Note: the PDK is modified. The flow below ran on ASAP7 with modified .lib files, in which the cells' delays, pin capacitances and power were randomly rescaled. The results are therefore not those of the original ASAP7. The other PDK files (.lef, .gds, wire RC) are unchanged.

## config.mk

```make
export PLATFORM = asap7
export DESIGN_NAME = chi_rx_link_buffer
export DESIGN_NICKNAME = d
export VERILOG_FILES = /design/src/rtl/chi_rx_link_buffer.sv
export SDC_FILE = /design/constraint.sdc
export NUM_CORES = 1
export LEC_CHECK = 0
export ABC_CLOCK_PERIOD_IN_PS = 220
export CORE_MARGIN = 2.5
export CORE_UTILIZATION = 50
export CORNER = TC
export CTS_BUF_LIST = BUFx2_ASAP7_75t_R
export DETAILED_ROUTE_END_ITERATION = 12
export DONT_BUFFER_PORTS = 1
export PLACE_DENSITY = 0.77
export SYNTH_ARGS = -nofsm -noshare
export SYNTH_HDL_FRONTEND = slang
export SYNTH_SLANG_ARGS = --single-unit
export TC_NLDM_LIB_FILES = /design/modified/asap7sc7p5t_AO_RVT_TT_nldm_211120.lib /design/modified/asap7sc7p5t_INVBUF_RVT_TT_nldm_220122.lib /design/modified/asap7sc7p5t_OA_RVT_TT_nldm_211120.lib /design/modified/asap7sc7p5t_SIMPLE_RVT_TT_nldm_211120.lib /design/modified/asap7sc7p5t_SEQ_RVT_TT_nldm_220123.lib
```

## constraint.sdc

```tcl
# times in ps, capacitances in fF
create_clock -name clk -period 220 [get_ports clk]
set_input_delay 11 -clock clk [delete_from_list [all_inputs] [get_ports clk]]
set_output_delay 11 -clock clk [all_outputs]
set_load 10 [all_outputs]
```

## src/rtl/chi_rx_link_buffer.sv

```systemverilog
// CHI receive-side link buffer: link activation handshake, L-credit issue,
// credit-return filtering and a small first-word-fall-through flit FIFO
// feeding one HN rx channel.

// Occupancy checks: spare capacity never negative, credits plus stored
// flits never exceed the buffer depth.
module chi_rx_link_buffer_chk #(
  parameter int CW    = 3,
  parameter int AW    = 4,
  parameter int DEPTH = 4
) (
  input logic                 clk,
  input logic                 rstn,
  input logic signed [AW-1:0] avail,
  input logic [CW-1:0]        credits,
  input logic [CW-1:0]        count
);
  localparam logic [CW:0] DEPTH_C = (CW+1)'(DEPTH);

  avail_nonneg: assert property (@(posedge clk) disable iff (!rstn) !avail[AW-1]);

  occupancy_bound: assert property (@(posedge clk) disable iff (!rstn)
    (({1'b0, credits} + {1'b0, count}) <= DEPTH_C));
endmodule

module chi_rx_link_buffer #(
  parameter int FLIT_W  = 128,
  parameter int DEPTH   = 4,
  parameter int OPC_LSB = 0,
  parameter int OPC_W   = 4
) (
  input  logic              clk,
  input  logic              rstn,
  input  logic              rx_linkactivereq,
  output logic              rx_linkactiveack,
  input  logic              rx_flitv,
  input  logic [FLIT_W-1:0] rx_flit,
  output logic              rx_lcrdv,
  output logic              out_valid,
  output logic [FLIT_W-1:0] out_flit,
  input  logic              out_ready,
  output logic              proto_err
);
  localparam int CW = $clog2(DEPTH + 1);
  localparam int AW = CW + 1;
  localparam int PW = (DEPTH > 1) ? $clog2(DEPTH) : 1;
  localparam logic [AW-1:0] DEPTH_A = AW'(DEPTH);
  localparam logic [PW-1:0] LAST_PTR = PW'(DEPTH - 1);

  typedef enum logic [1:0] {
    STOP       = 2'd0,
    ACTIVATE   = 2'd1,
    RUN        = 2'd2,
    DEACTIVATE = 2'd3
  } link_state_t;

  link_state_t        state_r;
  logic               ack_r;
  logic               lcrdv_r;
  logic               proto_err_r;
  logic               out_valid_r;
  logic [FLIT_W-1:0]  out_flit_r;
  logic [CW-1:0]      credits_r;
  logic [CW-1:0]      count_r;
  logic [PW-1:0]      rd_ptr_r;
  logic [PW-1:0]      wr_ptr_r;
  logic [FLIT_W-1:0]  mem_r [DEPTH];

  logic signed [AW-1:0] avail_s;
  logic [OPC_W-1:0]     opcode_s;
  logic                 has_credit_s;
  logic                 grant_s;
  logic                 take_s;
  logic                 push_s;
  logic                 pop_s;
  logic [CW-1:0]        count_next_s;
  logic [FLIT_W-1:0]    head_next_s;

  // Pointer advance with wrap at DEPTH (DEPTH need not be a power of two).
  function automatic logic [PW-1:0] ptr_inc(input logic [PW-1:0] p);
    if (p == LAST_PTR) begin
      return {PW{1'b0}};
    end else begin
      return p + PW'(1);
    end
  endfunction

  assign avail_s      = $signed(DEPTH_A - {1'b0, credits_r} - {1'b0, count_r});
  assign opcode_s     = rx_flit[OPC_LSB +: OPC_W];
  assign has_credit_s = (credits_r != {CW{1'b0}});
  assign grant_s      = (state_r == RUN) && !avail_s[AW-1] && (avail_s != {AW{1'b0}});
  assign take_s       = rx_flitv && has_credit_s;
  assign push_s       = take_s && (opcode_s != {OPC_W{1'b0}});
  assign pop_s        = out_valid_r && out_ready;

  // Next FIFO occupancy; simultaneous push and pop cancel out.
  always_comb begin
    count_next_s = count_r;
    case ({push_s, pop_s})
      2'b10:   count_next_s = count_r + CW'(1);
      2'b01:   count_next_s = count_r - CW'(1);
      default: count_next_s = count_r;
    endcase
  end

  // Next head flit: the following entry after a pop, or a bypassed incoming
  // flit when the store is (or becomes) empty.
  always_comb begin
    head_next_s = out_flit_r;
    if (pop_s) begin
      if (count_r > CW'(1)) begin
        head_next_s = mem_r[ptr_inc(rd_ptr_r)];
      end else if (push_s) begin
        head_next_s = rx_flit;
      end else begin
        head_next_s = {FLIT_W{1'b0}};
      end
    end else if (count_r == {CW{1'b0}}) begin
      if (push_s) begin
        head_next_s = rx_flit;
      end else begin
        head_next_s = {FLIT_W{1'b0}};
      end
    end else begin
      head_next_s = out_flit_r;
    end
  end

  // Link activation FSM; ack is registered and tracks the next state.
  always_ff @(posedge clk or negedge rstn) begin
    if (!rstn) begin
      state_r <= STOP;
      ack_r   <= 1'b0;
    end else begin
      case (state_r)
        STOP: begin
          if (rx_linkactivereq) begin
            state_r <= ACTIVATE;
            ack_r   <= 1'b1;
          end else begin
            ack_r   <= 1'b0;
          end
        end
        ACTIVATE: begin
          state_r <= RUN;
          ack_r   <= 1'b1;
        end
        RUN: begin
          if (!rx_linkactivereq) begin
            state_r <= DEACTIVATE;
          end
          ack_r <= 1'b1;
        end
        DEACTIVATE: begin
          if (credits_r == {CW{1'b0}}) begin
            state_r <= STOP;
            ack_r   <= 1'b0;
          end else begin
            ack_r   <= 1'b1;
          end
        end
        default: begin
          state_r <= STOP;
          ack_r   <= 1'b0;
        end
      endcase
    end
  end

  // Credit accounting, credit pulse and sticky protocol error.
  always_ff @(posedge clk or negedge rstn) begin
    if (!rstn) begin
      credits_r   <= {CW{1'b0}};
      lcrdv_r     <= 1'b0;
      proto_err_r <= 1'b0;
    end else begin
      case ({grant_s, take_s})
        2'b10:   credits_r <= credits_r + CW'(1);
        2'b01:   credits_r <= credits_r - CW'(1);
        default: credits_r <= credits_r;
      endcase
      lcrdv_r <= grant_s;
      if (rx_flitv && !has_credit_s) begin
        proto_err_r <= 1'b1;
      end
    end
  end

  // FIFO storage and pointers.
  always_ff @(posedge clk or negedge rstn) begin
    if (!rstn) begin
      for (int i = 0; i < DEPTH; i++) begin
        mem_r[i] <= {FLIT_W{1'b0}};
      end
      wr_ptr_r <= {PW{1'b0}};
      rd_ptr_r <= {PW{1'b0}};
      count_r  <= {CW{1'b0}};
    end else begin
      if (push_s) begin
        mem_r[wr_ptr_r] <= rx_flit;
        wr_ptr_r        <= ptr_inc(wr_ptr_r);
      end
      if (pop_s) begin
        rd_ptr_r <= ptr_inc(rd_ptr_r);
      end
      count_r <= count_next_s;
    end
  end

  // Registered head-of-queue presentation to the HN.
  always_ff @(posedge clk or negedge rstn) begin
    if (!rstn) begin
      out_valid_r <= 1'b0;
      out_flit_r  <= {FLIT_W{1'b0}};
    end else begin
      out_valid_r <= (count_next_s != {CW{1'b0}});
      out_flit_r  <= head_next_s;
    end
  end

  assign rx_linkactiveack = ack_r;
  assign rx_lcrdv         = lcrdv_r;
  assign proto_err        = proto_err_r;
  assign out_valid        = out_valid_r;
  assign out_flit         = out_flit_r;

  chi_rx_link_buffer_chk #(.CW(CW), .AW(AW), .DEPTH(DEPTH)) u_chk (
    .clk     (clk),
    .rstn    (rstn),
    .avail   (avail_s),
    .credits (credits_r),
    .count   (count_r)
  );
endmodule

```

## asap7_excerpts/config.mk

```make
# From asap7/config.mk (excerpt)
# A value set with ?= is a default, which the design's own settings replace.
export DONT_USE_CELLS          = *x1p*_ASAP7* *xp*_ASAP7*
export DONT_USE_CELLS          += SDF* ICG*
export IO_PLACER_H             ?= M4
export IO_PLACER_V             ?= M5
export MIN_ROUTING_LAYER       ?= M2
export MIN_CLK_ROUTING_LAYER   ?= M4
export MAX_ROUTING_LAYER       ?= M7
```

## asap7_excerpts/tech.lef

```lef
# From asap7/lef/asap7_tech_1x_201209.lef (excerpt)
LAYER M1
  TYPE ROUTING ;
  DIRECTION VERTICAL ;
  PITCH 0.036 ;
  WIDTH 0.018 ;
END M1
LAYER M2
  TYPE ROUTING ;
  DIRECTION HORIZONTAL ;
  WIDTH 0.018 ;
  PITCH 0.045 0.036 ;
END M2
LAYER M3
  TYPE ROUTING ;
  DIRECTION VERTICAL ;
  PITCH 0.036 ;
  WIDTH 0.018 ;
END M3
LAYER M4
  TYPE ROUTING ;
  DIRECTION HORIZONTAL ;
  PITCH 0.048 ;
  WIDTH 0.024 ;
END M4
LAYER M5
  TYPE ROUTING ;
  DIRECTION VERTICAL ;
  PITCH 0.048 ;
  WIDTH 0.024 ;
END M5
LAYER M6
  TYPE ROUTING ;
  DIRECTION HORIZONTAL ;
  PITCH 0.064 ;
  WIDTH 0.032 ;
END M6
LAYER M7
  TYPE ROUTING ;
  DIRECTION VERTICAL ;
  PITCH 0.064 ;
  WIDTH 0.032 ;
  TYPE ROUTING ;
  DIRECTION VERTICAL ;
END M7
# From asap7/lef/asap7sc7p5t_28_R_1x_220121a.lef (excerpt)
SITE asap7sc7p5t
  CLASS CORE ;
  SIZE 0.054 BY 0.270 ;
END asap7sc7p5t
```

## asap7_excerpts/setRC.tcl

```tcl
# From asap7/setRC.tcl (excerpt)
# Resistance in kohm and capacitance in fF, per um of wire. Final timing uses extracted values instead.
set_layer_rc -layer M2 -resistance 4.62311E-02 -capacitance 1.84542E-01
set_layer_rc -layer M3 -resistance 3.63251E-02 -capacitance 1.53955E-01
set_layer_rc -layer M4 -resistance 2.03083E-02 -capacitance 1.89434E-01
set_layer_rc -layer M5 -resistance 1.93005E-02 -capacitance 1.71593E-01
set_layer_rc -layer M6 -resistance 1.18619E-02 -capacitance 1.76146E-01
set_layer_rc -layer M7 -resistance 1.25311E-02 -capacitance 1.47030E-01
set_wire_rc -signal -resistance 3.23151E-02 -capacitance 1.73323E-01
set_wire_rc -clock -resistance 5.13971E-02 -capacitance 1.44549E-01
```

## asap7_excerpts/modified/cells.lib

```liberty
/* modified .lib (not the original values) */
/* An excerpt, not the whole library; the values are the modified ones that the flow read. It holds,
   for a selection of cell families, the type with the most total area after synthesis of run 1. It
   also covers part of the worst setup path after synthesis of run 1. Delay tables are given for
   some arcs of that path, cut to the rows and columns near its slews and loads. Of an arc's
   conditions, only those that set its delay on the path are kept. Further tables are examples, with
   their first few index points only. All files have the units and conditions of the first.
   Everything else is left out. */
/* /design/modified/asap7sc7p5t_AO_RVT_TT_nldm_211120.lib (modified) */
library (asap7sc7p5t_AO_RVT_TT_nldm_211120) {
  delay_model : table_lookup;
  capacitive_load_unit (1,ff);
  leakage_power_unit : "1pW";
  time_unit : "1ps";
  voltage_unit : "1V";
  input_threshold_pct_fall : 50;
  input_threshold_pct_rise : 50;
  nom_voltage : 0.7;
  output_threshold_pct_fall : 50;
  output_threshold_pct_rise : 50;
  slew_lower_threshold_pct_fall : 10;
  slew_lower_threshold_pct_rise : 10;
  slew_upper_threshold_pct_fall : 90;
  slew_upper_threshold_pct_rise : 90;
  lu_table_template (delay_template_7x7_x1) {
    variable_1 : input_net_transition;
    variable_2 : total_output_net_capacitance;
  }
  power_lut_template (power_template_7x7_x1) {
    variable_1 : input_transition_time;
    variable_2 : total_output_net_capacitance;
  }
  cell (AO21x1_ASAP7_75t_R) {
    area : 0.08748;
    leakage_power () {
      value : 101.92;
    }
    pin (Y) {
      direction : output;
      function : "(A1 * A2) + (B)";
      internal_power () {
        related_pin : "B";
        when : "(!A1 * !A2)";
        rise_power (power_template_7x7_x1) {
          index_1 ("5, 10, 20");
          index_2 ("0.72, 1.44, 2.88");
          values ( \
            "0.0596325, 0.0620243, 0.0639825", \
            "0.0571781, 0.0594348, 0.061465", \
            "0.0547732, 0.0566752, 0.0592372" \
          );
        }
      }
    }
    pin (A1) {
      direction : input;
      capacitance : 0.4337;
    }
    pin (A2) {
      direction : input;
      capacitance : 0.444616;
    }
    pin (B) {
      direction : input;
      capacitance : 0.445175;
    }
  }
  cell (AO22x1_ASAP7_75t_R) {
    area : 0.13122;
    pin (Y) {
      direction : output;
      function : "(A1 * A2) + (B1 * B2)";
      timing () {
        related_pin : "A2";
        timing_sense : positive_unate;
        timing_type : combinational;
        when : "(A1 * !B1 * B2)";
        cell_fall (delay_template_7x7_x1) {
          index_1 ("5, 10");
          index_2 ("0.72, 1.44, 2.88");
          values ( \
            "22.1691, 25.1285, 30.1336", \
            "23.3404, 26.3073, 31.3132" \
          );
        }
      }
    }
    pin (A1) {
      direction : input;
      capacitance : 0.291163;
    }
    pin (A2) {
      direction : input;
      capacitance : 0.318689;
    }
    pin (B1) {
      direction : input;
      capacitance : 0.309607;
    }
    pin (B2) {
      direction : input;
      capacitance : 0.330285;
    }
  }
}
/* /design/modified/asap7sc7p5t_INVBUF_RVT_TT_nldm_220122.lib (modified) */
library (asap7sc7p5t_INVBUF_RVT_TT_nldm_211120) {
  lu_table_template (delay_template_7x7_x1) {
    variable_1 : input_net_transition;
    variable_2 : total_output_net_capacitance;
  }
  cell (BUFx2_ASAP7_75t_R) {
    area : 0.0729;
    leakage_power () {
      value : 199.182;
    }
    pin (Y) {
      direction : output;
      function : "A";
      timing () {
        related_pin : "A";
        timing_sense : positive_unate;
        timing_type : combinational;
        cell_rise (delay_template_7x7_x1) {
          index_1 ("5, 10");
          index_2 ("1.44, 2.88, 5.76");
          values ( \
            "16.7963, 20.0848, 26.0107", \
            "18.5594, 21.7788, 27.8133" \
          );
        }
      }
    }
    pin (A) {
      direction : input;
      capacitance : 0.507565;
    }
  }
  cell (INVx1_ASAP7_75t_R) {
    area : 0.04374;
    leakage_power () {
      value : 69.0644;
    }
    pin (Y) {
      direction : output;
      function : "!A";
      timing () {
        related_pin : "A";
        timing_sense : negative_unate;
        timing_type : combinational;
        cell_rise (delay_template_7x7_x1) {
          index_1 ("5, 10, 20");
          index_2 ("0.72, 1.44");
          values ( \
            "5.31851, 7.57776", \
            "6.69851, 8.94424", \
            "8.92676, 11.7568" \
          );
        }
      }
    }
    pin (A) {
      direction : input;
      capacitance : 0.409152;
    }
  }
}
/* /design/modified/asap7sc7p5t_OA_RVT_TT_nldm_211120.lib (modified) */
library (asap7sc7p5t_OA_RVT_TT_nldm_211120) {
  lu_table_template (delay_template_7x7_x1) {
    variable_1 : input_net_transition;
    variable_2 : total_output_net_capacitance;
  }
  cell (OA211x2_ASAP7_75t_R) {
    area : 0.11664;
    leakage_power () {
      value : 110.912;
    }
    pin (Y) {
      direction : output;
      function : "(A1 * B * C) + (A2 * B * C)";
      timing () {
        related_pin : "B";
        timing_sense : positive_unate;
        timing_type : combinational;
        when : "(A1 * A2 * C)";
        cell_fall (delay_template_7x7_x1) {
          index_1 ("10, 20");
          index_2 ("1.44, 2.88");
          values ( \
            "26.8898, 29.841", \
            "29.2991, 32.2361" \
          );
        }
      }
    }
    pin (A1) {
      direction : input;
      capacitance : 0.351426;
    }
    pin (A2) {
      direction : input;
      capacitance : 0.372174;
    }
    pin (B) {
      direction : input;
      capacitance : 0.283545;
    }
    pin (C) {
      direction : input;
      capacitance : 0.291207;
    }
  }
}
/* /design/modified/asap7sc7p5t_SIMPLE_RVT_TT_nldm_211120.lib (modified) */
library (asap7sc7p5t_SIMPLE_RVT_TT_nldm_211120) {
  lu_table_template (delay_template_7x7_x1) {
    variable_1 : input_net_transition;
    variable_2 : total_output_net_capacitance;
  }
  power_lut_template (power_template_7x7_x1) {
    variable_1 : input_transition_time;
    variable_2 : total_output_net_capacitance;
  }
  cell (AND3x1_ASAP7_75t_R) {
    area : 0.08748;
    leakage_power () {
      value : 94.7144;
    }
    pin (Y) {
      direction : output;
      function : "(A * B * C)";
      timing () {
        related_pin : "A";
        timing_sense : positive_unate;
        timing_type : combinational;
        cell_rise (delay_template_7x7_x1) {
          index_1 ("5, 10, 20");
          index_2 ("0.72, 1.44");
          values ( \
            "14.2371, 16.6956", \
            "15.0794, 17.5687", \
            "16.9423, 19.3601" \
          );
        }
      }
    }
    pin (A) {
      direction : input;
      capacitance : 0.501292;
    }
    pin (B) {
      direction : input;
      capacitance : 0.470063;
    }
    pin (C) {
      direction : input;
      capacitance : 0.469446;
    }
  }
  cell (MAJx2_ASAP7_75t_R) {
    area : 0.13122;
    leakage_power () {
      value : 175.01;
    }
    pin (Y) {
      direction : output;
      function : "(A * B) + (A * C) + (B * C)";
      timing () {
        related_pin : "A";
        timing_sense : positive_unate;
        timing_type : combinational;
        cell_rise (delay_template_7x7_x1) {
          index_1 ("5, 10, 20");
          index_2 ("1.44, 2.88");
          values ( \
            "16.1368, 19.0002", \
            "17.2353, 20.093", \
            "19.644, 22.4905" \
          );
        }
      }
    }
    pin (A) {
      direction : input;
      capacitance : 0.490047;
    }
    pin (B) {
      direction : input;
      capacitance : 0.924722;
    }
    pin (C) {
      direction : input;
      capacitance : 0.786388;
    }
  }
  cell (NAND2x1_ASAP7_75t_R) {
    area : 0.08748;
    leakage_power () {
      value : 83.9367;
    }
    pin (Y) {
      direction : output;
      function : "(!A) + (!B)";
      timing () {
        related_pin : "A";
        timing_sense : negative_unate;
        timing_type : combinational;
        cell_rise (delay_template_7x7_x1) {
          index_1 ("5, 10");
          index_2 ("0.72, 1.44, 2.88");
          values ( \
            "7.99037, 10.2728, 14.7246", \
            "9.31123, 11.6686, 16.1055" \
          );
        }
      }
    }
    pin (A) {
      direction : input;
      capacitance : 0.970379;
    }
    pin (B) {
      direction : input;
      capacitance : 0.970524;
    }
  }
  cell (NOR2x1_ASAP7_75t_R) {
    area : 0.08748;
    leakage_power () {
      value : 73.0359;
    }
    pin (Y) {
      direction : output;
      function : "(!A * !B)";
      timing () {
        related_pin : "A";
        timing_sense : negative_unate;
        timing_type : combinational;
        cell_rise (delay_template_7x7_x1) {
          index_1 ("5, 10, 20");
          index_2 ("0.72, 1.44");
          values ( \
            "7.97669, 10.388", \
            "9.26898, 11.6994", \
            "11.3208, 14.0251" \
          );
        }
      }
      internal_power () {
        related_pin : "B";
        rise_power (power_template_7x7_x1) {
          index_1 ("5, 10");
          index_2 ("0.72, 1.44, 2.88");
          values ( \
            "0.173342, 0.176739, 0.17918", \
            "0.167846, 0.173073, 0.174523" \
          );
        }
      }
    }
    pin (A) {
      direction : input;
      capacitance : 0.851156;
    }
    pin (B) {
      direction : input;
      capacitance : 0.864603;
    }
  }
  cell (OR3x1_ASAP7_75t_R) {
    area : 0.08748;
    leakage_power () {
      value : 102.738;
    }
    pin (Y) {
      direction : output;
      function : "(A) + (B) + (C)";
      timing () {
        related_pin : "A";
        timing_sense : positive_unate;
        timing_type : combinational;
        cell_fall (delay_template_7x7_x1) {
          index_1 ("40, 80");
          index_2 ("0.72, 1.44, 2.88");
          values ( \
            "34.4255, 38.0203, 43.8784", \
            "42.4304, 46.1106, 52.1343" \
          );
        }
      }
    }
    pin (A) {
      direction : input;
      capacitance : 0.496868;
    }
    pin (B) {
      direction : input;
      capacitance : 0.464572;
    }
    pin (C) {
      direction : input;
      capacitance : 0.464812;
    }
  }
  cell (OR5x1_ASAP7_75t_R) {
    area : 0.11664;
    pin (Y) {
      direction : output;
      function : "(A) + (B) + (C) + (D) + (E)";
      timing () {
        related_pin : "E";
        timing_sense : positive_unate;
        timing_type : combinational;
        cell_fall (delay_template_7x7_x1) {
          index_1 ("10, 20");
          index_2 ("0.72, 1.44");
          values ( \
            "45.5995, 50.03", \
            "47.4465, 51.8821" \
          );
        }
      }
    }
    pin (A) {
      direction : input;
      capacitance : 0.433995;
    }
    pin (B) {
      direction : input;
      capacitance : 0.39452;
    }
    pin (C) {
      direction : input;
      capacitance : 0.393125;
    }
    pin (D) {
      direction : input;
      capacitance : 0.393654;
    }
    pin (E) {
      direction : input;
      capacitance : 0.424993;
    }
  }
  cell (TIEHIx1_ASAP7_75t_R) {
    area : 0.04374;
    leakage_power () {
      value : 0.938211;
    }
    pin (H) {
      direction : output;
      function : "1";
    }
  }
  cell (XNOR2x1_ASAP7_75t_R) {
    area : 0.17496;
    pin (Y) {
      direction : output;
      function : "(A * B) + (!A * !B)";
      timing () {
        related_pin : "B";
        timing_sense : negative_unate;
        timing_type : combinational;
        when : "!A";
        cell_rise (delay_template_7x7_x1) {
          index_1 ("10, 20");
          index_2 ("0.72, 1.44, 2.88");
          values ( \
            "14.1484, 17.7468, 24.7541", \
            "17.187, 21.0314, 28.0355" \
          );
        }
      }
    }
    pin (A) {
      direction : input;
      capacitance : 1.3828;
    }
    pin (B) {
      direction : input;
      capacitance : 1.37988;
    }
  }
  cell (XNOR2x2_ASAP7_75t_R) {
    area : 0.16038;
    leakage_power () {
      value : 257.825;
    }
    pin (Y) {
      direction : output;
      function : "(A * B) + (!A * !B)";
    }
    pin (A) {
      direction : input;
      capacitance : 0.885116;
    }
    pin (B) {
      direction : input;
      capacitance : 0.855717;
    }
  }
}
/* /design/modified/asap7sc7p5t_SEQ_RVT_TT_nldm_220123.lib (modified) */
library (asap7sc7p5t_SEQ_RVT_TT_nldm_220123) {
  lu_table_template (delay_template_7x7) {
    variable_1 : input_net_transition;
    variable_2 : total_output_net_capacitance;
  }
  power_lut_template (passive_power_template_7x1) {
    variable_1 : input_transition_time;
  }
  cell (DFFASRHQNx1_ASAP7_75t_R) {
    area : 0.37908;
    leakage_power () {
      value : 360.694;
    }
    pin (QN) {
      direction : output;
      function : "IQN";
      timing () {
        related_pin : "CLK";
        timing_sense : non_unate;
        timing_type : rising_edge;
        cell_fall (delay_template_7x7) {
          index_1 ("5, 10");
          index_2 ("2.88, 5.76");
          values ( \
            "66.5439, 79.8388", \
            "68.2559, 81.5508" \
          );
        }
      }
    }
    pin (CLK) {
      direction : input;
      capacitance : 0.333287;
      internal_power () {
        when : "(!D * !RESETN * !SETN * !QN)";
        rise_power (passive_power_template_7x1) {
          index_1 ("5, 10");
          values ( \
            "0.267014, 0.264108" \
          );
        }
      }
    }
    pin (D) {
      direction : input;
      capacitance : 0.404409;
    }
    pin (RESETN) {
      direction : input;
      capacitance : 0.532649;
    }
    pin (SETN) {
      direction : input;
      capacitance : 0.777204;
    }
    ff (IQN,IQNN) {
      clear : "!SETN";
      clocked_on : "CLK";
      next_state : "!D";
      preset : "!RESETN";
    }
  }
}
```

(results with the modified .lib)
### The excerpt's cells in the synthesized netlist of run 1

Cells by type:

| library cell | number | total area (sq um) |
|---|---|---|
| DFFASRHQNx1 | 656 | 248.676 |
| AO21x1 | 599 | 52.401 |
| NOR2x1 | 515 | 45.052 |
| INVx1 | 398 | 17.409 |
| OA211x2 | 130 | 15.163 |
| BUFx2 | 203 | 14.799 |
| AND3x1 | 137 | 11.985 |
| NAND2x1 | 135 | 11.810 |
| XNOR2x2 | 6 | 0.962 |
| OR3x1 | 9 | 0.787 |
| XNOR2x1 | 3 | 0.525 |
| AO22x1 | 1 | 0.131 |
| MAJx2 | 1 | 0.131 |
| OR5x1 | 1 | 0.117 |
| TIEHIx1 | 1 | 0.044 |
| types not in the excerpt (15) | 665 | 73.775 |
| total | 3460 | 493.766 |

### Slew, load and delay along the worst setup path after synthesis of run 1

No wires, ideal clock.

| launch | value |
|---|---|
| path kind | flip-flop to flip-flop |
| launch clock arrival | 0.0 ps |

Arc by arc:

| library cell | timing arc | transitions | slew at the input (ps) | fanout | load (fF) | arc delay (ps) | output arrival (ps) |
|---|---|---|---|---|---|---|---|
| DFFASRHQNx1 | CLK->QN | rise->fall | 0.0 | 6 | 5.43 | 76.6 | 76.6 |
| OR3x1 | A->Y | fall->fall | 53.8 | 1 | 0.42 | 35.7 | 112.3 |
| OR5x1 | E->Y | fall->fall | 10.9 | 2 | 1.18 | 48.6 | 160.9 |
| OA211x2 | B->Y | fall->fall | 19.6 | 1 | 0.32 | 26.9 | 187.8 |
| AO22x1 | A2->Y | fall->fall | 8.6 | 1 | 1.38 | 25.7 | 213.6 |
| XNOR2x1 | B->Y | fall->rise | 14.0 | 1 | 0.40 | 13.8 | 227.3 |

| at the end point | value |
|---|---|
| arrival | 227.3 ps |
| data required time | 194.0 ps |
| path slack | -33.4 ps |

(results with the modified .lib)
==> results list, run 1 <==
- The flow ran to the end, but the final reports show violations.
- The final reports fail on negative setup slack.
- Setup repair after global routing could not meet its margin everywhere.
* Crit Reg-Reg Endpoint: out_flit[82]$_DFFE_PN0P_
- Total routed wirelength: around 15,000 um
- From synthesis to final layout, the design area changed by 38.21%.
* Yosys cell types: 30
- For this run, the leading register cell type out of synthesis is DFFASRHQNx1_ASAP7_75t_R.
- The most numerous cell type found on the critical path is BUFx2_ASAP7_75t_R.
* Average wire length per cell after detail routing: 2.552 um
- Antenna diode count: 0
- Number of port buffers: 0
- Category of the worst setup path launch point: primary input
* Die Outline Area: 0.001327 mm2
- The clock arrives with 13.01 ps of skew.
* Count of endpoints failing setup in the final report: 1,065
- Reg clk slew, reported paths: 28 ps
* Die Span Y: between 30 and 40 um
- CTS buffer count: 103
- Data on the critical path is required at its endpoint by about 360 ps.
- In the synthesized netlist the async set-or-reset flop fraction comes to 100.0%.
- IR Drop Worst-Case VDD: between 10 and 15 mV
- Mean post-synth cell area: ~0.14 um2
- Summed over all nets, wire length on M4 after detailed routing comes to 2517 um.
- Setup slack of the most critical reg-to-reg path: -52 ps
- H-tree levels: 3
* Final critical-path setup slack: -88.51 ps
- STA classifies the critical path endpoint as an asynchronous set/reset pin.
- Clock sink total: 656
* Routed vias: approximately 43,000
* M3 routed WL: 7611 um
* Layout cell share with drive strength beyond 1: 47.12%
- Reg2reg path depth: 6
* Worst flop-to-flop path startpoint: rd_ptr_r[0]$_DFFE_PN0P_
- Once detail routing completed, the nets flagged for antenna violations numbered 0.
* Wire length of the first global-routing pass: 21,110 um
* Pin count of the biggest net entering global routing: 278
- CTS Root Cell: BUFx2_ASAP7_75t_R
- After the first detailed-routing iteration, the DRC count stood at 1,302.
- Final slew viol count: 0
- Critical-path cell list: BUFx2, BUFx2, BUFx2, BUFx2, BUFx2, BUFx2, BUFx2, BUFx24, BUFx24, BUFx24, BUFx24
* Cell row count: between 100 and 150
- Summed over all cells, the static leakage comes to 632.4 nW.
* Hpwl dp: 7819 um
- Total global-route track usage: around an eighth
* Fin Setup TNS: -35,578 ps
* Cell accounting for the most synthesized area: DFFASRHQNx1_ASAP7_75t_R
- In this design, the stage delay of the slowest critical-path cell is 66 ps.
- Using the TritonRoute via totals, the vias-per-cell ratio works out to 7.419.
- The total area inside the core boundary comes to just under 0.001 mm2.
- The most common cell in the synthesized netlist is DFFASRHQNx1_ASAP7_75t_R.
- The worst path in the final design needs a cycle of 308.5 ps, including I/O delays and setup.
* Cell area after synthesis: 493.8 um2
* Endpoint arrival time on the critical path: around 450 ps
- Final Hold Vio Count: 0
- Among all stages on the critical path, the largest delay is contributed by BUFx24_ASAP7_75t_R.
* Maximum fanout along the worst path: 132
* Number of cells traversed by the worst hold path: 9
* Classification of the worst setup path: primary input to asynchronous set/reset pin
* Buffers from clock root to sink, at most: 3
* DRT M2 WL: around 4200 um
- Critical Path Start: rstn
- For this configuration, the core starts out at a cell density of 50.69%.
* Number of flip-flops and latches in the synthesized netlist: 656
* Kind of path behind the tightest hold check: primary input to register
* GRT Residual Overflow: 0
- Before CTS, the worst setup slack after placement is -40.84 ps.
* Number of instances in the synthesized netlist: 3,460
* Number of warnings reported in the yosys synthesis log: 1
- For the pin with the worst max-slew slack, the measured transition is 258.9 ps.
- approximately 270 I/O pins were placed.
- Drt pass-1 iters: 5
* Worst hold start: rx_flit[105]
* Register area share after synthesis: between 50% and 60%
- Clock latency of the later-clocked register in the worst-skew pair: 130 ps
- Power per standard cell area: between 20,000 and 30,000 mW/mm2
- Final Core Density: 70.05%
- Ranking of synthesized cells by instance count: DFFASRHQNx1_ASAP7_75t_R (656), AO21x1_ASAP7_75t_R (599), NOR2x1_ASAP7_75t_R (515)
- Final #Nets: about 5,600
- Max-cap violations in this run came to 0.
- Remaining design rule violation count: 0
- The worst path uses 140.2% of the clock period.
- TritonCTS clock tree: built
- Chip Width: 36.43 um
- The worst hold path terminates at mem_r[233]$_DFFE_PN0P_.
- Of the post-synthesis cell area, the dominant cell type holds 50.36%.
* Leading post-synthesis cells by cell area: DFFASRHQNx1_ASAP7_75t_R (50%), AO21x1_ASAP7_75t_R (11%), NOR2x1_ASAP7_75t_R (9.1%), AO21x2_ASAP7_75t_R (6.2%), INVx1_ASAP7_75t_R (3.5%)
* Number of global-route vias before repair: 38,100
- Hold timing on the final database bottoms out at a slack of around 17 ps.
- Placer's final routability congestion estimate: 0.5605
- Max-slew headroom at the worst pin: about a fifth
- Highest achievable clock rate: roughly 3200 MHz
==> cells in the final DEF, fill, tap and decap left out, types with 7 or more instances in the layout <==
| master | count |
|---|---|
| AND2x2_ASAP7_75t_R | 133 |
| AND3x1_ASAP7_75t_R | 134 |
| AO21x1_ASAP7_75t_R | 598 |
| AO21x2_ASAP7_75t_R | 301 |
| AO32x1_ASAP7_75t_R | 125 |
| BUFx12f_ASAP7_75t_R | 121 |
| BUFx2_ASAP7_75t_R | 1171 |
| BUFx3_ASAP7_75t_R | 219 |
| BUFx4f_ASAP7_75t_R | 11 |
| BUFx6f_ASAP7_75t_R | 104 |
| DFFASRHQNx1_ASAP7_75t_R | 656 |
| INVx1_ASAP7_75t_R | 429 |
| INVx2_ASAP7_75t_R | 32 |
| INVx3_ASAP7_75t_R | 7 |
| NAND2x1_ASAP7_75t_R | 135 |
| NOR2x1_ASAP7_75t_R | 175 |
| NOR2x2_ASAP7_75t_R | 340 |
| OA211x2_ASAP7_75t_R | 130 |
| OR3x1_ASAP7_75t_R | 8 |
| TIEHIx1_ASAP7_75t_R | 656 |
==> stage by stage <==
stage | std cells | instance area (um2) | total power [mW]
floorplan | 4115 | 546.0 | 15.23
global placement | 4453 | 559.5 | 16.69
detailed placement | 4453 | 559.5 | 16.85
CTS | 5654 | 662.8 | 19.35
global route | 5823 | 682.4 | 20.76
finish | 5823 | 682.4 | 20.16
==> worst max-delay path, delay by kind of cell <==
family	cells	cell delay [ps]
buffers and inverters	11	267
==> routing by layer <==
metal,part of all wire [%],GRT usage (%),up-vias
M1,-,-,14810
M2,28,27.55,22970
M3,51,25.82,4882
M4,17,3.469,527
M5,3.9,3.052,8
M6,0.0067,0,4
M7,0.020,0,-
==> cells by family after synthesis <==
kind of cell	after synthesis	share of synthesized area, %
AOI/OAI and AO/OA	1163	23.03
xor gates and xnor gates	11	0.3661
adders and majority gates	1	0.02658
buffers and inverters	688	9.470
DFF	656	50.36
other	1	0.008858
and+or+nand+nor	940	16.73
==> where the power goes <==
part           leakage (nW)  switching (mW)  internal, mW
Clock                  14.1            1.09         0.483
Sequential              140            1.27          5.93
Combinational           479            6.14          5.24
Total                   632            8.50          11.7
==> state kept, by name, indices dropped and copies added (netlist names), 2 cells and up <==
| signal | flops |
|---|---|
| count_r | 3 |
| credits_r | 3 |
| mem_r | 512 |
| out_flit | 128 |
| rd_ptr_r | 2 |
| state_r | 2 |
| wr_ptr_r | 2 |
==> timing repair <==
item / CTS / global route
setup buffers: 46 / 32
cloned: 35 / 14
pin swaps: 86 / 23
hold buffers: 943 / 122
hold endpoints to repair: 1302 / 584
gates resized for setup: 238 / 115
endpoints found under the setup margin: 779 / 781
==> area by class of cell <==
cell class	count	area (um2)
multi-input cells	2115	218.6
tie cells	656	28.69
well taps	288	8.398
repair buffers	1533	149.1
fillers	3582	291.7
clock buffers	106	7.727
flip-flops and latches	656	248.7
clock inverters	71	3.587
inverters	398	17.64
==> worst max-delay path by stage <==
stage / cells past startpoint / endpoint / slack [ps]
2_1_floorplan: 5 / credits_r[1]$_DFFE_PN0P_ / -31
3_5_place_dp: 6 / mem_r[235]$_DFFE_PN0P_ / -41
3_3_place_gp: 6 / credits_r[1]$_DFFE_PN0P_ / -40
5_1_grt: 8 / mem_r[87]$_DFFE_PN0P_ / -56
4_1_cts: 7 / out_flit[12]$_DFFE_PN0P_ / -41
6_report: 11 / mem_r[114]$_DFFE_PN0P_ / -89
(Power assumes the default switching activity.)
==> inputs of run 2 (changes only) <==
--- a/config.mk
+++ b/config.mk
@@ -5,7 +5,7 @@
 export SDC_FILE = /design/constraint.sdc
 export NUM_CORES = 1
 export LEC_CHECK = 0
-export ABC_CLOCK_PERIOD_IN_PS = 220
+export ABC_CLOCK_PERIOD_IN_PS = 260
 export CORE_MARGIN = 2.5
 export CORE_UTILIZATION = 50
 export CORNER = TC
==> constraint.sdc (replaced) <==
# times in ps, capacitances in fF
create_clock -name clk -period 260 [get_ports clk]
set_input_delay 13 -clock clk [delete_from_list [all_inputs] [get_ports clk]]
set_output_delay 13 -clock clk [all_outputs]
set_load 10 [all_outputs]
(results with the modified .lib)
==> run 2 against run 1 <==
  * The run ends with max-slew violations, negative setup slack unresolved
  * Sequential power decreased by 19%
  * Combinational power decreased by 28%
  * Total power decreased by 23%
  * Clock power decreased by 14%
  * First-iteration DRC count increased by 15%
  * Sequential cell count unchanged
  * Clock-buffer cell count increased by 5
  * Critical endpoint is now mem_r[362]$_DFFE_PN0P_
  * Largest power group unchanged
  * Highest routed layer unchanged
==> results list, run 2 (synthesized netlist as in run 1, its figures left out) <==
- Relative to the synthesized area, the layout overhead comes to 27.66%.
- Cells fill approximately two thirds of the core in the end.
- Chip Width: 36.43 um
- Layout cell share with drive strength beyond 1: 38.76%
* CP required: 405 ps
* Setup slack of the most critical reg-to-reg path: -26 ps
* Number of cells traversed by the worst hold path: 8
* Register bank with the most flops: mem_r
- IR Drop Worst-Case VDD: 9.629 mV
* Setup repair after global routing missed its margin: yes
* Drt pass-1 iters: 6
- After layout, the worst path uses 126.3% of the clock period.
- The floorplan has approximately 120 rows.
- Highest achievable clock rate: 3046 MHz
* Reg2reg path depth: 7
- Setup slack on the critical path of the routed design comes to -68.32 ps.
- The top cell types in the final layout, fill and taps aside, are BUFx2_ASAP7_75t_R (1,181), DFFASRHQNx1_ASAP7_75t_R (656), TIEHIx1_ASAP7_75t_R (656).
- The die is 36.43 um tall.
- In this run the deepest clock path goes through 3 buffers.
- Run status: finished with violations
* Final Hold Vio Count: 0
* Core region area: 974.2 um2
* Worst clock skew on the final layout: 16.06 ps
- Max-capacitance violation count: 0
- Number of port buffers: 0
* Fin Hold WS: 21.03 ps
* Remaining design rule violation count: 0
- Walking the worst path, the cells encountered are BUFx2, BUFx2, BUFx2, BUFx2, BUFx2, BUFx24, BUFx2, BUFx8, BUFx24, BUFx24.
- Data on the critical path arrives at its endpoint at 473 ps.
* Die Outline Area: 0.001327 mm2
- TritonCTS built the clock tree.
- Clock latency of the later-clocked register in the worst-skew pair: 125 ps
- Counting I/O delays and the setup requirement, the final critical path takes 328.3 ps.
* Power per standard cell area: 24,510 mW/mm2
- Hpwl dp: 7521 um
* Leakage power: 523.1 nW
- In this run the worst path has a maximum fanout of slightly below 200.
* CTS buffer count: 105
- Slew at the pin closest to its max-slew limit: 405.8 ps
- Routed vias: 41,030
- The first global-routing pass estimated 19,360 um of wire.
- Final #Nets: roughly 5,400
- In the routed layout, each cell is associated on average with a via count of 7.330.
- Most used cell along the critical path: BUFx2_ASAP7_75t_R
* Category of the worst setup path launch point: primary input
- Number of global-route vias before repair: 35,260
- The clock tree synthesis step divided the H-tree into 3 levels.
- STA classifies the critical path endpoint as an asynchronous set/reset pin.
- The checks that failed: max-slew violations, negative setup slack.
* Most frequent standard cell in the layout excluding fill and tap cells: BUFx2_ASAP7_75t_R
- Count of endpoints failing setup in the final report: 406
- After the first detailed-routing iteration, the DRC count stood at 1,498.
- Among all stages on the critical path, the largest delay is contributed by BUFx24_ASAP7_75t_R.
- The number of antenna diodes in the final layout is 0.
* Largest register FFs: 512
* Average wire length per cell after detail routing: 2.456 um
* CTS Root Cell: BUFx2_ASAP7_75t_R
* Reg clk slew, reported paths: 23 ps
* Clock sink total: about 660
* Max-slew headroom at the worst pin: -26.82%
- Pin count of the biggest net entering global routing: ~260
* Classification of the worst setup path: primary input to asynchronous set/reset pin
* Number of nets still failing antenna checks after routing: 0
* Placer's final routability congestion estimate: 0.5721
- Total global-route track usage: 11.17%
- IO Count: 265
- The tightest min-delay check is of the primary input to register type.
* Total routed wirelength: 13,750 um
* Worst stage delay on the critical path: 80 ps
- GRT Residual Overflow: 0
- Final slew viol count: around 140
- For this configuration, the core starts out at a cell density of ~50%.
==> run 2: cell count changes in the layout (fill, tap and decap cells not counted), sizes merged <==
cell  delta
AND3     +1
BUF    -239
INV     +12
==> run 2: through the flow <==
stage	instances	total power, mW	cell area (um2)	worst slack (ps)	setup TNS [ps]
final	5597	15.45	630.3	-68.32	-10557
after CTS	5394	14.82	606.5	-3.715	-9.598
after detailed placement	4286	13.13	523.7	-6.029	-14.93
after global placement	4286	13.03	523.7	-5.123	-5.123
after floorplan	4115	12.17	522.4	6.644	0
after global routing	5597	15.95	630.3	-23.74	-3427
==> run 2: layout make-up <==
class | count | area (um2)
fillers | 3997 | 343.8
flip-flops and latches | 656 | 248.7
multi-input cells | 2116 | 199.8
repair buffers | 1289 | 114.8
tie cells | 656 | 28.69
inverters | 398 | 17.63
well taps | 288 | 8.398
clock buffers | 111 | 8.092
clock inverters | 83 | 4.257
==> run 2: what timing repair did <==
action,CTS,global route
setup endpoints to repair,353,455
setup buffers,4,16
endpoints found under the hold margin,1206,646
resized for setup,57,134
hold buffers,902,169
gates cloned,8,18
pin swaps,3,41
==> run 2: path summary, 6_finish.rpt <==
kind	start	to
min reg2reg	mem_r[452]$_DFFE_PN0P_	mem_r[452]$_DFFE_PN0P_
max reg2reg	rd_ptr_r[0]$_DFFE_PN0P_	out_flit[19]$_DFFE_PN0P_
min in group asynchronous	rstn	mem_r[193]$_DFFE_PN0P_
max	rstn	mem_r[362]$_DFFE_PN0P_
max in group clk	rd_ptr_r[0]$_DFFE_PN0P_	out_flit[19]$_DFFE_PN0P_
min	rx_flit[38]	mem_r[166]$_DFFE_PN0P_
==> run 2: layer usage <==
metal  GRT usage [%]  wire length (um)  vias to the layer above
M5             2.870               565                        6
M6                 0                 2                        2
M7                 0                 2                        -
M2             25.80              3928                    21800
M1                 -                 -                    14340
M3             22.68              6804                     4376
M4             3.354              2445                      500
==> run 2: worst max-delay path, delay by kind of cell <==
| kind | cells | cell delay, ps |
|---|---|---|
| buffers and inverters | 10 | 273 |
==> run 2: where the power goes <==
part / internal [mW] / leakage [nW] / switching [mW]
sequential: 5.02 / 140 / 0.837
combinational: 3.47 / 368 / 4.75
clock: 0.433 / 15.4 / 0.929
==> inputs of run 3 (changes only) <==
--- a/config.mk
+++ b/config.mk
@@ -12,7 +12,7 @@
 export CTS_BUF_LIST = BUFx2_ASAP7_75t_R
 export DETAILED_ROUTE_END_ITERATION = 12
 export DONT_BUFFER_PORTS = 1
-export PLACE_DENSITY = 0.77
+export PLACE_DENSITY = 0.69
 export SYNTH_ARGS = -nofsm -noshare
 export SYNTH_HDL_FRONTEND = slang
 export SYNTH_SLANG_ARGS = --single-unit
(results with the modified .lib)
==> run 3 against run 2 <==
  * The run still ends with max-slew violations, negative setup slack unresolved
  * Design area up 0.55%
  * Critical path depth is the same
  * Maximum frequency decreased by 15%
  * Sequential cell count did not move
  * Setup slack worse by 59 ps
  * Clock-buffer cell count shrank 6
  * Wire length down 2.2%
  * Core utilization grew 0.35 points
  * Via count down 1.8%
  * Clock skew fell by 2.7 ps
  * Sequential power about the same
==> results list, run 3 (synthesized netlist as in run 1, its figures left out) <==
* Layout Area Growth over Synthesis: 28.36%
- Global routing used 3.498% of the available M4 tracks.
* Clock latency of the later-clocked register in the worst-skew pair: 127 ps
- Across all layers, the routed design uses 40,290 vias.
- Global routing consumed, on the M2 layer, a little over a quarter of the routing resources.
* Period Utilization, post-route: 148.9%
* Starting density of the core: 50.69%
- H-tree levels: 3
* Core region area: 974.2 um2
- Min cycle time layout: 387.0 ps
- Of all nets on the critical path, the largest fanout is 184.
- TritonCTS built the clock tree.
- Register bank with the most flops: mem_r
* Reg clk slew, reported paths: 20 ps
- Slew at the pin closest to its max-slew limit: 585.6 ps
* Crit Reg-Reg Endpoint: out_flit[90]$_DFFE_PN0P_
- Critical-path cell list: BUFx2, BUFx2, BUFx2, BUFx2, BUFx2, BUFx24, BUFx2, BUFx2, BUFx24, BUFx24
- The HPWL after detailed placement is ~7500 um.
* Starting DRT DRC Count: 1,247
* GRT Residual Overflow: 0
* Remaining design rule violation count: 0
- Cell area after layout: 633.8 um2
- Violations in the final reports: max-slew violations, negative setup slack
- Placer's final routability congestion estimate: 0.5627
- The register with the most flip-flops in the layout has 512 of them.
- Endpoint arrival time on the critical path: around 540 ps
* Power per standard cell area: 24,420 mW/mm2
- The number of global-route vias before repair came to 34,910.
* Slowest-stage cell, CP: BUFx24_ASAP7_75t_R
* Global Route M3 Usage: 22.18%
- Classification of the worst setup path: primary input to asynchronous set/reset pin
- Number of nets still failing antenna checks after routing: 0
- Leaving out fill and tap cells, the most frequent cells in the layout are BUFx2_ASAP7_75t_R (1,170), DFFASRHQNx1_ASAP7_75t_R (656), TIEHIx1_ASAP7_75t_R (656).
* Kind of path behind the tightest hold check: primary input to register
- Layout cell share with drive strength beyond 1: 40.83%
* Ratio of routed vias to standard cells: 7.201
- STA classifies the critical path startpoint as a primary input.
- Placement-stage cell area: 521.1 um2
* IR Drop Worst-Case VDD: 8.967 mV
* Die Span Y: 36.43 um
- CTS Root Cell: BUFx2_ASAP7_75t_R
- Clock sink total: 656
- For the worst setup path, the data required time is a little over 400 ps.
* Cell row count: 115
- Total routed wirelength: 13,440 um
* Final #Nets: 5,363
* Wire length of the first global-routing pass: a little under 20,000 um
- The floorplan step defined a die boundary enclosing 0.001327 mm2.
- Final Hold Vio Count: 0
- In this run the critical register-to-register path is launched from rd_ptr_r[0]$_DFFE_PN0P_.
- Worst stage delay on the critical path: 73 ps
* Max-slew headroom at the worst pin: -83.01%
- TritonCTS created 105 clock buffers.
- Setup repair after global routing missed its margin: yes
- The die is 36.43 um wide.
* Worst hold start: rx_flit[80]
* Count of endpoints failing setup in the final report: 450
* Worst clock skew on the final layout: 13.31 ps
- Endpoint of the worst hold-timing path: mem_r[208]$_DFFE_PN0P_
- Most used cell along the critical path: BUFx2_ASAP7_75t_R
* Final slew viol count: roughly 140
- Before antenna repair, the detailed router went through 4 iterations.
- IO Count: 265
- Max-cap violations in this run came to 0.
- M2 is the most crowded layer.
- In this run the tool buffered the top-level ports with 0 buffer cells.
- The worst setup path is captured at an asynchronous set/reset pin.
- Global routing consumed, over all layers together, 11.13% of the routing resources.
* Buffers from clock root to sink, at most: 3
- Antenna diode count: 0
- Reg2reg path depth: 8
- Static timing analysis puts the maximum clock frequency at approximately 2600 MHz.
- Most frequent standard cell in the layout excluding fill and tap cells: BUFx2_ASAP7_75t_R
* Final critical-path setup slack: -127.0 ps
- Setup slack of the most critical reg-to-reg path: -18 ps
- Entering global routing, the biggest net connects 285 pins.
- Number of cells traversed by the worst hold path: 8
* Final Core Density: around 65%
- The flow ran to the end, but the final reports show violations.
* Leakage power: 530.9 nW
* Average wire length per cell after detail routing: 2.402 um
## run 3: cell count changes in the layout (fill, tap and decap cells not counted), sizes merged
cell  change
INV       -3
BUF       +2
AND3      -1
AO21      +1
## run 3: how the worst max path moves through the flow
| stage | from | to | depth (start not counted) |
|---|---|---|---|
| 2_1_floorplan | credits_r[1]$_DFFE_PN0P_ | credits_r[1]$_DFFE_PN0P_ | 5 |
| 3_3_place_gp | credits_r[1]$_DFFE_PN0P_ | count_r[0]$_DFF_PN0_ | 5 |
| 3_5_place_dp | credits_r[1]$_DFFE_PN0P_ | count_r[0]$_DFF_PN0_ | 5 |
| 4_1_cts | rd_ptr_r[0]$_DFFE_PN0P_ | out_flit[70]$_DFFE_PN0P_ | 8 |
| 5_1_grt | rd_ptr_r[0]$_DFFE_PN0P_ | out_flit[96]$_DFFE_PN0P_ | 8 |
| 6_report | rstn | mem_r[313]$_DFFE_PN0P_ | 10 |
## run 3: layout make-up
class | instances | area, um2
clock buffer | 105 | 7.655
clock inverter | 80 | 4.287
fill | 4610 | 340.4
inverter | 398 | 19.19
multi-input combinational | 2116 | 200.1
sequential | 656 | 248.7
tap | 288 | 8.398
tie | 656 | 28.69
timing repair buffer | 1297 | 116.8
## run 3: repair_timing
item,in CTS,in global routing
resized for setup,77,255
cloned,12,25
setup buffers,7,39
hold endpoints to repair,1021,847
endpoints found under the setup margin,275,577
hold buffers,896,168
pin swaps,30,43
## run 3: stage by stage
step	power (mW)	hold WS (ps)	setup slack [ps]	instances	TNS (ps)
detailed placement	13.06	-7.856	-0.4740	4265	-0.4740
global placement	12.98	-7.857	2.452	4265	0
finish	15.48	20.44	-127.0	5596	-20761
global route	16.04	1.428	-22.30	5596	-1636
floorplan	12.17	-7.951	6.644	4115	0
CTS	14.85	-140.3	-7.057	5365	-234.3
## run 3: critical path: cells and delay by family
kind                   cells  cell delay [ps]
buffers and inverters     10              252
## run 3: per-layer routing
layer,wire [um],up-vias
M7,1,-
M6,4,2
M5,474,10
M4,2080,394
M3,6495,3677
M2,4385,21860
M1,-,14350
## run 3: where the power goes
| group | switching (mW) | internal, mW | leakage [nW] |
|---|---|---|---|
| sequential | 0.854 | 5.02 | 140 |
| clock | 0.920 | 0.419 | 15.1 |
| combinational | 4.72 | 3.55 | 376 |
| total | 6.49 | 8.99 | 531 |
